`src/rtl/br_trace_queue.sv`:
```
// Branch trace queue: buffers resolved-branch records between the stage-3 trace
// source and the predictor-update port, tagging each with its RAS operation.
module br_trace_queue #(
  parameter int unsigned DEPTH = 8
) (
  input  logic                     clock,
  input  logic                     reset,
  input  logic                     enq_valid,
  input  logic [31:0]              enq_pc,
  input  logic [31:0]              enq_target,
  input  logic [1:0]               enq_br_type,
  input  logic                     enq_taken,
  input  logic [4:0]               enq_rs1,
  input  logic [4:0]               enq_rd,
  input  logic                     flush,
  input  logic                     deq_ready,
  output logic                     deq_valid,
  output logic [31:0]              deq_pc,
  output logic [31:0]              deq_target,
  output logic [1:0]               deq_br_type,
  output logic                     deq_taken,
  output logic [1:0]               deq_ras_op,
  output logic [31:0]              trace_ptr,
  output logic [$clog2(DEPTH):0]   count,
  output logic                     overflow
);

  localparam int unsigned AW = $clog2(DEPTH);
  localparam logic [AW:0] FULL_CNT = (AW+1)'(DEPTH);

  typedef struct packed {
    logic [31:0] pc;
    logic [31:0] target;
    logic [1:0]  br_type;
    logic        taken;
    logic [1:0]  ras_op;
  } entry_t;

  entry_t        mem [DEPTH];
  entry_t        head_entry;
  logic [AW-1:0] head;
  logic [AW-1:0] tail;
  logic          eligible;
  logic          deq_fire;
  logic          enq_acc;
  logic          enq_drop;
  logic          full;

  function automatic logic is_link(input logic [4:0] r);
    return (r == 5'd1) || (r == 5'd5);
  endfunction

  function automatic logic [1:0] ras_op_of(input logic [1:0] ty,
                                           input logic [4:0] rs1,
                                           input logic [4:0] rd);
    logic [1:0] op;
    op = 2'b00;
    if (ty == 2'b10) begin
      op = is_link(rd) ? 2'b01 : 2'b00;
    end else if (ty == 2'b11) begin
      unique case ({is_link(rd), is_link(rs1)})
        2'b01:   op = 2'b10;
        2'b10:   op = 2'b01;
        2'b11:   op = (rs1 == rd) ? 2'b01 : 2'b11;
        default: op = 2'b00;
      endcase
    end
    return op;
  endfunction

  always_comb begin
    full      = (count == FULL_CNT);
    deq_valid = (count != '0);
    deq_fire  = deq_valid && deq_ready;
    eligible  = enq_valid && (enq_br_type != 2'b00) && !flush;
    enq_acc   = eligible && (!full || deq_fire);
    enq_drop  = eligible && full && !deq_fire;
  end

  // Outputs come only from stored head state; zeroed whenever the queue is empty.
  always_comb begin
    head_entry  = mem[head];
    deq_pc      = '0;
    deq_target  = '0;
    deq_br_type = '0;
    deq_taken   = 1'b0;
    deq_ras_op  = '0;
    if (deq_valid) begin
      deq_pc      = head_entry.pc;
      deq_target  = head_entry.target;
      deq_br_type = head_entry.br_type;
      deq_taken   = head_entry.taken;
      deq_ras_op  = head_entry.ras_op;
    end
  end

  always_ff @(posedge clock) begin
    if (enq_acc) begin
      mem[tail] <= '{pc:      enq_pc,
                     target:  enq_target,
                     br_type: enq_br_type,
                     taken:   enq_taken,
                     ras_op:  ras_op_of(enq_br_type, enq_rs1, enq_rd)};
    end
  end

  always_ff @(posedge clock or negedge reset) begin
    if (!reset) begin
      head      <= '0;
      tail      <= '0;
      count     <= '0;
      trace_ptr <= '0;
      overflow  <= 1'b0;
    end else if (flush) begin
      head  <= '0;
      tail  <= '0;
      count <= '0;
    end else begin
      if (enq_acc) begin
        tail      <= tail + 1'b1;
        trace_ptr <= trace_ptr + 32'd1;
      end
      if (deq_fire) begin
        head <= head + 1'b1;
      end
      if (enq_drop) begin
        overflow <= 1'b1;
      end
      unique case ({enq_acc, deq_fire})
        2'b10:   count <= count + 1'b1;
        2'b01:   count <= count - 1'b1;
        default: count <= count;
      endcase
    end
  end

endmodule

```
`config.mk`:
```
export PLATFORM = ihp-sg13g2
export DESIGN_NAME = br_trace_queue
export DESIGN_NICKNAME = d
export VERILOG_FILES = /design/src/rtl/br_trace_queue.sv
export SDC_FILE = /design/constraint.sdc
export NUM_CORES = 1
export LEC_CHECK = 0
export ABC_AREA = 1
export BUFFER_PORTS_ARGS = -buffer_cell sg13g2_buf_4
export CAP_MARGIN = 20
export CORE_ASPECT_RATIO = 0.9
export CORE_MARGIN = 17
export CORE_UTILIZATION = 25
export DETAILED_ROUTE_END_ITERATION = 8
export PLACE_DENSITY_LB_ADDON = 0.05
export SLEW_MARGIN = 30
export SYNTH_ARGS = -nofsm -noshare
export SYNTH_HDL_FRONTEND = slang
export SYNTH_SLANG_ARGS = --single-unit
```
`constraint.sdc`:
```
create_clock -name clock -period 2.51 [get_ports clock]
set_clock_uncertainty 0.15 [all_clocks]
set_input_delay 0.251 -clock clock [delete_from_list [all_inputs] [get_ports clock]]
set_output_delay 0.251 -clock clock [all_outputs]
set_load 0.05 [all_outputs]
```
Word level (Yosys, flattened, before mapping)
Memory sizes are Yosys's and may differ from the RTL's.
Cells that the tools add are included.

word-level totals
  memories kept = 1
  logic and storage cells = 63
  bits of input ports = 82
  RAM bits = 552
  output and inout port bits = 107
  register bits after elaboration = 43

cells by class
  bitwise logic cells = 1
  multiplexer cells = 19
  $add $sub $neg = 5
  eq/ne operators = 13
  reductions and logical operators = 19

memories
  memory  depth  bits a word  read ports  clocked after Yosys merged registers in  write ports  line  text
  mem     8      69           1           0                                        1            39    entry_t mem [DEPTH];

operator list
  operator               count
  $mux 32                2
  $add 32x1->32 const B  1
  $mux 2                 6
  $mux 3                 4
  $eq 2x2->1 const B     5
  $eq 5x1->1 const B     2
  $eq 5x3->1 const B     2
  $pmux 4 s2             1
  $add 3x1->3 const B    2
  $logic_and 1x1->1      6
  $pmux 2 s3             1
  $reduce_bool 2->1      3
  $eq 5x5->1             1
  $add 4x1->4 const B    1
  $eq 2x1->1 const B     2
  $eq 4x4->1 const B     1
  $mux 1                 4
  $mux 4                 1
  $reduce_and 2->1       2
  $reduce_bool 4->1      1
  $sub 4x1->4 const B    1
  $logic_not 1->1        3
  $logic_or 1x1->1       3
  $reduce_bool 3->1      1
  $not 1->1              1

Depth between registers and ports, before layout
Gate-level depths: netlist of the first run.

  depth after elaboration = 7
  depth in mapped cells = 18
  mapped depth without buffers = 14

Worst setup path after synthesis of the first run
No wires, ideal clock.

  kind = flip-flop to flip-flop
  from = register count[0]
  to = register trace_ptr[29]
  path buffers = 3
  stages on the path, launching flop included = 18
  library setup time = 0.120 ns
  setup slack = 0.266 ns
  arrival time = 1.974 ns
  data required time = 2.240 ns
  period minus slack after synthesis = 2.244 ns
  path through = dfrbpq_1 > inv_1 > nand2_1 > nor2b_1 > nor2b_2 > buf_8 > nand4_1 > nor3_2 > nand4_1 > buf_4 > nor3_2 > nand4_1 > buf_4 > nor3_2 > nand3_1 > nor3_2 > nor2b_1 > nor2_1

between the ends
  word-level cells in the longest chain between the ends = 5
  elaborated cells between the ends (all ways) = 7
  those cells by class = eq/ne: 1; reduce/logical: 6

RTL lines
  item                                                         line    text
  start: declaration                                           24      output logic [$clog2(DEPTH):0] count,
  start signal: assignment                                     130     2'b10: count <= count + 1'b1;
  start signal: assignment                                     131     2'b01: count <= count - 1'b1;
  start signal: assignment                                     132     default: count <= count;
  $eq 4x4->1 / $reduce_bool 4->1 (equally long branches)       72, 73
  $logic_not 1->1 / $logic_and 1x1->1 (equally long branches)  76, 74
  $logic_or 1x1->1 (*)                                         76      enq_acc = eligible && (!full || deq_fire);
  $logic_and 1x1->1 (*)                                        76
  $reduce_and 2->1 (no line) (*)                               n/a
  end signal: assignment                                       121     trace_ptr <= trace_ptr + 32'd1;
  end: declaration                                             23      output logic [31:0] trace_ptr,

Every way passes the cells marked *; elsewhere a longest branch is shown, timed or not.
A chain may end at the register's enable or synchronous reset.

Final worst setup path of the first run
  from = input flush
  to = register trace_ptr[29]

between the ends
  word-level cells in the longest chain between the ends = 4
  elaborated cells between the ends (all ways) = 5
  those cells by class = bitwise: 1; reduce/logical: 4

RTL lines
  item                            line  text
  start: declaration              15    input logic flush,
  $logic_not 1->1                 75    eligible = enq_valid && (enq_br_type != 2'b00) && !flush;
  $logic_and 1x1->1               75
  $logic_and 1x1->1               76
  $reduce_and 2->1 (no line) (*)  n/a

Marked as above.

==> results_tabular.tex, run 1 <==
\begin{tabular}{lr}
\hline
Metric & Value \\
\hline
\multicolumn{2}{l}{\textbf{GRT}} \\
\quad Wire length of the first global-routing pass & 178,000 µm \\
\quad Total grt overflow & 0 \\
\quad Maximum number of pins on one net before global-route repair & 17 \\
\quad Total GRT Usage & 6.73\% \\
\quad Number of antenna violations at the first check in global routing & 0 \\
\quad Number of global-route vias before repair & 23,800 \\
\multicolumn{2}{l}{\textbf{Clock network}} \\
\quad Maximum buffer depth of the clock tree & 3 \\
\quad CTS Root Cell & buf\_16 \\
\quad CTS clock-pin slew for the worst setup and hold paths & 0.03 ns \\
\quad Total number of clock tree sinks & 595 \\
\quad Clock latency of the later-clocked register in the worst-skew pair & 0.35 ns \\
\quad Clock tree from TritonCTS & built \\
\quad Total clock buffers created by CTS & 92 \\
\quad Clock H-tree levels & 4 \\
\multicolumn{2}{l}{\textbf{Floorplan}} \\
\quad Std-Cell Core Area & 197,000 µm² \\
\quad Initial core utilization & 25.2\% \\
\quad Well Taps & 0 \\
\quad Chip Width & 504 µm \\
\quad Chip height & 457 µm \\
\quad Rows & 111 \\
\quad Die area & 231,000 µm² \\
\quad Number of ports placed on the die boundary & 189 \\
\multicolumn{2}{l}{\textbf{Worst setup path}} \\
\quad Worst r2r dst & trace\_ptr[29] \\
\quad Worst-case register-to-register setup slack & 0.32 ns \\
\quad FF-to-FF Start & trace\_ptr[2] \\
\quad Critical setup path kind & in2reg \\
\quad Stage delay of the slowest cell on the critical path & 0.38 ns \\
\quad Critical Path Fanout Max & 5 \\
\quad Most used cell, CP & nor3\_2 \\
\quad Critical Path Sink Type & register \\
\quad Worst R2R Path Depth & 12 \\
\quad Startpoint class of the critical path & primary input \\
\quad Timing endpoint of the critical path & trace\_ptr[29] \\
\quad Cell chain of the critical path & dlygate4sd3\_1 > buf\_4 > inv\_8 > nand2\_2 > nor2\_2 > nor2b\_2 > nand4\_1 > nor3\_2 > nand4\_1 > nor3\_2 > nand4\_1 > nor3\_2 > nand3\_1 > nor3\_2 > nor2b\_1 > nor2\_1 \\
\quad Critical Path RT & 2.59 ns \\
\quad CP arrival & 2.41 ns \\
\quad Crit path max-delay cell type & dlygate4sd3\_1 \\
\quad Worst Setup SP & flush \\
\multicolumn{2}{l}{\textbf{Synthesis}} \\
\quad Netlist area before placement & 49,700 µm² \\
\quad Cell variety after synth & 29 \\
\quad Register area share after synthesis & 58.6\% \\
\quad Synth Register Bits & 595 \\
\quad Post-Syn Instances & 3,002 \\
\quad Warnings, synthesis & 1 \\
\quad Mean cell area of the mapped netlist & 16.6 µm² \\
\quad Commonest register cell after synthesis & dfrbpq\_1 \\
\multicolumn{2}{l}{\textbf{Detailed routing}} \\
\quad Via density per instance & 5.47 \\
\quad Drt total wl & 121,000 µm \\
\quad Detailed-route DRC error count & 0 \\
\quad Via total after detailed routing & 22,000 \\
\quad Routed wire length per instance & 30.0 µm \\
\quad First-pass iteration count of the detailed router & 4 \\
\quad Antenna Violating Nets Remaining & 0 \\
\quad First DRT Iteration DRCs & 686 \\
\multicolumn{2}{l}{\textbf{Power and ir drop}} \\
\quad Share of total power in the clock network & 28.9\% \\
\quad Switching fraction of total power & 24.6\% \\
\quad Net switching power of the design & 7.43 mW \\
\quad Leak Pwr & 8700 nW \\
\quad Cell Pwr Density & 480 nW/µm² \\
\quad Maximum VDD drop & 7480 µV \\
\quad Register share of total power & 50.0\% \\
\quad Combinational group share of total power & 21.1\% \\
\quad Cell-internal power & 22.7 mW \\
\multicolumn{2}{l}{\textbf{Layout}} \\
\quad Post-layout utilization of the core & 31.9\% \\
\quad Ratio of cells with drive above 1 in the final layout & 9.79\% \\
\quad Final net count & 4,103 \\
\quad Footprint of the multi-input gates & 18,200 µm² \\
\quad Number of antenna repair diodes & 0 \\
\quad Most common cell after layout, fill and taps aside & dfrbpq\_1 \\
\quad Register area & 29,200 µm² \\
\quad Most used cells in the layout excluding fill and tap cells & dfrbpq\_1 (594), tiehi (552), nand2\_1 (489) \\
\quad Final Instance Area & 62,900 µm² \\
\quad Count of fill cells added during filler insertion & 13,100 \\
\quad Layout overhead on the synthesized area & 26.4\% \\
\multicolumn{2}{l}{\textbf{Timing}} \\
\quad Final Hold Vio Count & 0 \\
\quad Achievable frequency & 429 MHz \\
\quad RSZ-0062 raised after global routing & false \\
\quad Fin crit share & 92.8\% \\
\quad Final count of negative-setup-slack endpoints & 0 \\
\quad Max-fanout violation count & 1 \\
\quad Final Slew Violations & 0 \\
\quad Tmin final & 2.33 ns \\
\quad Post-route worst setup slack & 0.181 ns \\
\quad Remaining max-slew budget at the tightest pin & 83.1\% \\
\quad Pin slew with the least headroom to its limit & 0.425 ns \\
\quad Post-route setup TNS & 0 ns \\
\multicolumn{2}{l}{\textbf{Run status}} \\
\quad Failing checks & fanout limit \\
\quad Outcome & finished, violations left \\
\multicolumn{2}{l}{\textbf{Placed design}} \\
\quad DPL Wire Length & 92,100 µm \\
\quad Placement Setup Slack & 0.128 ns \\
\quad Placer congestion estimate & 0.467 \\
\quad Number of buffer cells added on primary ports & 188 \\
\quad Placed cell areas & 58,100 µm² \\
\multicolumn{2}{l}{\textbf{Hold path}} \\
\quad Type of the tightest min-delay check & in2reg \\
\quad Worst hold path startpoint & enq\_target[29] \\
\multicolumn{2}{l}{\textbf{Job}} \\
\quad Max Cap Viol & 0 \\
\hline
\end{tabular}
-- synth_stat cells (2+ instances only) --
library cell	n	area, µm²
dfrbpq_1	595	29100
nand2_1	489	3550
o21ai_1	415	3760
nand3_1	277	2510
nand2b_1	269	2440
buf_1	232	1680
a21oi_1	213	1930
nor2_1	172	1250
inv_1	108	588
a22oi_1	78	846
and3_1	70	889
xnor2_1	19	276
mux2_1	12	218
nor3_1	9	81.6
xor2_1	9	131
nand4_1	7	76.2
nor2b_1	6	54.4
nor3_2	4	65.3
nor4_1	4	43.5
buf_4	2	29.0
buf_8	2	47.2
nand3b_1	2	25.4
nor2_2	2	21.8
-- layer usage --
metal   GRT usage (%)  wire, µm  share of wire, %
Metal4              0       527              0.44
Metal5              0         0                 0
Metal2           14.9     60900                50
Metal3           12.2     59200                49
-- critical path: cells and delay by family --
kind	cells	cell delay, ns
buffers and inverters	3	0.52
and+or+nand+nor	13	1.62
-- cell type report --
type / instances / area share [%]
Sequential cell: 595 / 46.4
Timing Repair Buffer: 610 / 10.2
Multi-Input combinational cell: 2061 / 29.0
Clock buffer: 98 / 7.07
Inverter: 109 / 0.970
Tie cell: 552 / 6.37
-- stage by stage --
step / hold slack (ns) / instances / power [mW]
after floorplan: 0.116 / 3553 / 19.1
after global placement: 0.126 / 3911 / 21.8
after detailed placement: 0.126 / 3911 / 21.7
after CTS: 0.00324 / 4024 / 30.6
after global routing: 0.0216 / 4025 / 31.6
final: 0.0839 / 4025 / 30.2
-- power by group through the flow --
stage	combinational, mW	sequential [mW]	clock (mW)
3_3_place_gp	6.57	15.2	0
4_1_cts	6.60	15.1	8.93
6_report	6.38	15.1	8.72
2_1_floorplan	3.92	15.2	0
5_1_grt	7.15	15.2	9.28
3_5_place_dp	6.55	15.2	0
-- cell families (layout without fill, tap and decap cells) --
logic type / Yosys count / count (layout) / share of synthesized area (%)
simple gates: 1314 / 1314 / 22.2
compound gates: 707 / 707 / 13.2
flops: 595 / 595 / 58.6
other cells: 1 / 552 / 0.0146
buf+inv: 345 / 817 / 4.76
xor+xnor: 28 / 28 / 0.817
mux: 12 / 12 / 0.438
-- worst min path at each step --
| stage | endpoint | slack, ns | cells past startpoint |
|---|---|---|---|
| after floorplan | mem[0][10] | 0.12 | 2 |
| after global placement | mem[4][68] | 0.13 | 2 |
| after CTS | mem[1][46] | 0.003 | 3 |
| final | mem[0][34] | 0.08 | 3 |
| after detailed placement | trace_ptr[31] | 0.13 | 1 |
| after global routing | mem[1][46] | 0.02 | 3 |
-- what timing repair did --
action,CTS,global route
gates resized for setup,7,17
hold endpoints to repair,50,0
pin swaps,0,1
setup endpoints to repair,40,43
setup buffers,0,1
hold buffers,15,0
-- state kept, by name, indices dropped and copies added, names as in the netlist --
register and flops:
trace_ptr 32, head 3, count 4, tail 3, mem 552, overflow 1
(Power assumes the default switching activity.)
==> inputs of run 2 (changes only) <==
Settings changed: CORE_MARGIN 17 to 20, TNS_END_PERCENT set to 5.
==> run 2 against run 1 <==
The flow still finishes with violations (fanout limit). First-iteration DRC count shrank 3.8%. Critical path depth is the same. Worst setup slack worse by 0.041 ns. Final cell count is essentially flat. Global-route usage shrank 0.091 points. Power up 0.47%. Fmax decreased by 1.7%. Critical endpoint is now trace_ptr[26]. Largest power group unchanged.
==> results_tabular.tex, run 2 (synthesis results as in run 1) <==
\begin{tabular}{lr}
\hline
Metric & Value \\
\hline
\multicolumn{2}{l}{\textbf{Timing}} \\
\quad Final Hold Vio Count & 0 \\
\quad Fin crit share & 94.4\% \\
\quad Post-route worst setup slack & 0.140 ns \\
\quad Tmin final & 2.37 ns \\
\quad Final count of negative-setup-slack endpoints & 0 \\
\quad Smallest hold slack & 0.0751 ns \\
\quad Achievable frequency & 422 MHz \\
\quad Post-route setup TNS & 0 ns \\
\quad Max-fanout violation count & 1 \\
\quad RSZ-0062 raised after global routing & true \\
\quad Final Slew Violations & 0 \\
\quad Remaining max-slew budget at the tightest pin & 84.3\% \\
\quad Pin slew with the least headroom to its limit & 0.394 ns \\
\multicolumn{2}{l}{\textbf{Layout}} \\
\quad Layout overhead on the synthesized area & 26.7\% \\
\quad Post-layout utilization of the core & 32.0\% \\
\quad Flip-flop count of the largest register, all copies and words added & 552 \\
\quad Most common cell after layout, fill and taps aside & dfrbpq\_1 \\
\quad Largest registers & mem: 552 flops, trace\_ptr: 32 flops, count: 4 flops \\
\quad Count of fill cells added during filler insertion & 13,000 \\
\quad Final Instance Area & 63,100 µm² \\
\quad Ratio of cells with drive above 1 in the final layout & 10.2\% \\
\quad Most used cells in the layout excluding fill and tap cells & dfrbpq\_1 (594), tiehi (552), nand2\_1 (489) \\
\quad Footprint of the multi-input gates & 18,200 µm² \\
\quad Post-Layout Cell Count & 4,023 \\
\quad Register with the most flip-flops & mem \\
\quad Number of antenna repair diodes & 0 \\
\quad Final net count & 4,101 \\
\quad Register area & 29,200 µm² \\
\multicolumn{2}{l}{\textbf{Detailed routing}} \\
\quad Drt total wl & 122,000 µm \\
\quad Via density per instance & 5.44 \\
\quad Metal4 Wirelength & 210 µm \\
\quad Antenna Violating Nets Remaining & 0 \\
\quad Detailed-route DRC error count & 0 \\
\quad Metal2 routed wirelength after detailed routing & 61,900 µm \\
\quad Routed wire length per instance & 30.3 µm \\
\quad First-pass iteration count of the detailed router & 4 \\
\quad First DRT Iteration DRCs & 660 \\
\quad Via total after detailed routing & 21,900 \\
\quad Metal3 Wirelength & 59,900 µm \\
\multicolumn{2}{l}{\textbf{Worst setup path}} \\
\quad Startpoint class of the critical path & primary input \\
\quad Critical Path Fanout Max & 5 \\
\quad Critical Path RT & 2.58 ns \\
\quad Critical Path Sink Type & register \\
\quad Critical setup path kind & in2reg \\
\quad CP arrival & 2.44 ns \\
\multicolumn{2}{l}{\textbf{Power and ir drop}} \\
\quad Share of total power in the clock network & 28.8\% \\
\quad Switching fraction of total power & 24.8\% \\
\quad Cell Pwr Density & 481 nW/µm² \\
\quad Net switching power of the design & 7.51 mW \\
\quad Leak Pwr & 8700 nW \\
\quad Combinational group share of total power & 21.4\% \\
\quad Final Power & 30.3 mW \\
\quad Cell-internal power & 22.8 mW \\
\quad Register share of total power & 49.8\% \\
\quad Maximum VDD drop & 13,300 µV \\
\multicolumn{2}{l}{\textbf{Floorplan}} \\
\quad Std-Cell Core Area & 197,000 µm² \\
\quad Well Taps & 0 \\
\quad Rows & 111 \\
\quad Number of ports placed on the die boundary & 189 \\
\quad Initial core utilization & 25.2\% \\
\quad Chip height & 463 µm \\
\quad Die area & 236,000 µm² \\
\quad Chip Width & 510 µm \\
\multicolumn{2}{l}{\textbf{Placed design}} \\
\quad DPL Wire Length & 93,100 µm \\
\quad Placer congestion estimate & 0.474 \\
\quad Cell total after placement & 3,912 \\
\quad Number of buffer cells added on primary ports & 188 \\
\quad Placed cell areas & 58,400 µm² \\
\quad Placement Setup Slack & 0.130 ns \\
\multicolumn{2}{l}{\textbf{Clock network}} \\
\quad Clock latency of the later-clocked register in the worst-skew pair & 0.35 ns \\
\quad CTS Root Cell & buf\_16 \\
\quad Total number of clock tree sinks & 595 \\
\quad CTS clock-pin slew for the worst setup and hold paths & 0.02 ns \\
\quad Maximum buffer depth of the clock tree & 3 \\
\quad Clock H-tree levels & 4 \\
\quad Clock tree from TritonCTS & built \\
\quad Total clock buffers created by CTS & 92 \\
\multicolumn{2}{l}{\textbf{GRT}} \\
\quad Total grt overflow & 0 \\
\quad Total GRT Usage & 6.63\% \\
\quad Wire length of the first global-routing pass & 179,000 µm \\
\quad Maximum number of pins on one net before global-route repair & 17 \\
\quad Number of global-route vias before repair & 23,400 \\
\quad Number of antenna violations at the first check in global routing & 0 \\
\multicolumn{2}{l}{\textbf{Run status}} \\
\quad Outcome & finished, violations left \\
\quad Failing checks & fanout limit \\
\multicolumn{2}{l}{\textbf{Job}} \\
\quad Max Cap Viol & 0 \\
\multicolumn{2}{l}{\textbf{Hold path}} \\
\quad Type of the tightest min-delay check & in2reg \\
\hline
\end{tabular}
==> run 2: changes by cell type in the layout (fill, tap and decap cells not counted), sizes merged <==
cell         delta
buf             +2
dlygate4sd3     -4
==> run 2: critical path: stages <==
cell and delay, ns:
dlygate4sd3_1 0.38, buf_4 0.11, inv_8 0.03, nand2_2 0.04, nor2_2 0.06, nor2b_2 0.12, nand4_1 0.19, nor3_2 0.13
nand4_1 0.22, nor3_2 0.12, nand4_1 0.17, nor3_2 0.20, nand3_1 0.18, buf_1 0.11, nor2_2 0.05, xnor2_1 0.08
==> run 2: worst paths after layout <==
| check | startpoint | to | slack [ns] | cells past startpoint |
|---|---|---|---|---|
| worst max-delay path | flush | trace_ptr[26] | 0.14 | 16 |
| worst max register to register | trace_ptr[2] | trace_ptr[26] | 0.30 | 12 |
| worst min-delay path | enq_target[8] | mem[6][13] | 0.08 | 3 |
| max in group asynchronous | reset | count[2] | 1.34 | 4 |
| min in group asynchronous | reset | trace_ptr[20] | 0.34 | 2 |
| worst min register to register | trace_ptr[31] | trace_ptr[31] | 0.13 | 1 |
==> run 2: what timing repair did <==
action | 4_1_cts | 5_1_grt
gates resized for setup | 4 | 7
endpoints found under the setup margin | 21 | 49
endpoints found under the hold margin | 38 | 0
cloned | 0 | 0
pin swaps | 0 | 1
hold buffers | 11 | 0
setup buffers | 0 | 2
==> run 2: layout make-up <==
| cell class | count | area share [%] |
|---|---|---|
| inverter | 109 | 0.970 |
| tie | 552 | 6.35 |
| clock buffer | 98 | 7.05 |
| multi-input combinational | 2061 | 28.9 |
| timing repair buffer | 608 | 10.5 |
| sequential | 595 | 46.2 |
==> run 2: power groups by stage <==
stage | logic (mW) | clock network, mW | registers [mW]
floorplan | 3.92 | 0 | 15.2
global placement | 6.72 | 0 | 15.2
detailed placement | 6.69 | 0 | 15.2
CTS | 6.73 | 8.93 | 15.1
global route | 7.27 | 9.30 | 15.2
finish | 6.50 | 8.73 | 15.1
==> run 2: routing by layer <==
layer	up-vias	GRT usage, %	part of all wire [%]
Metal5	-	0	0
Metal4	0	0.00174	0.17
Metal3	63	12.1	49
Metal2	9763	14.6	51
Metal1	12100	-	-
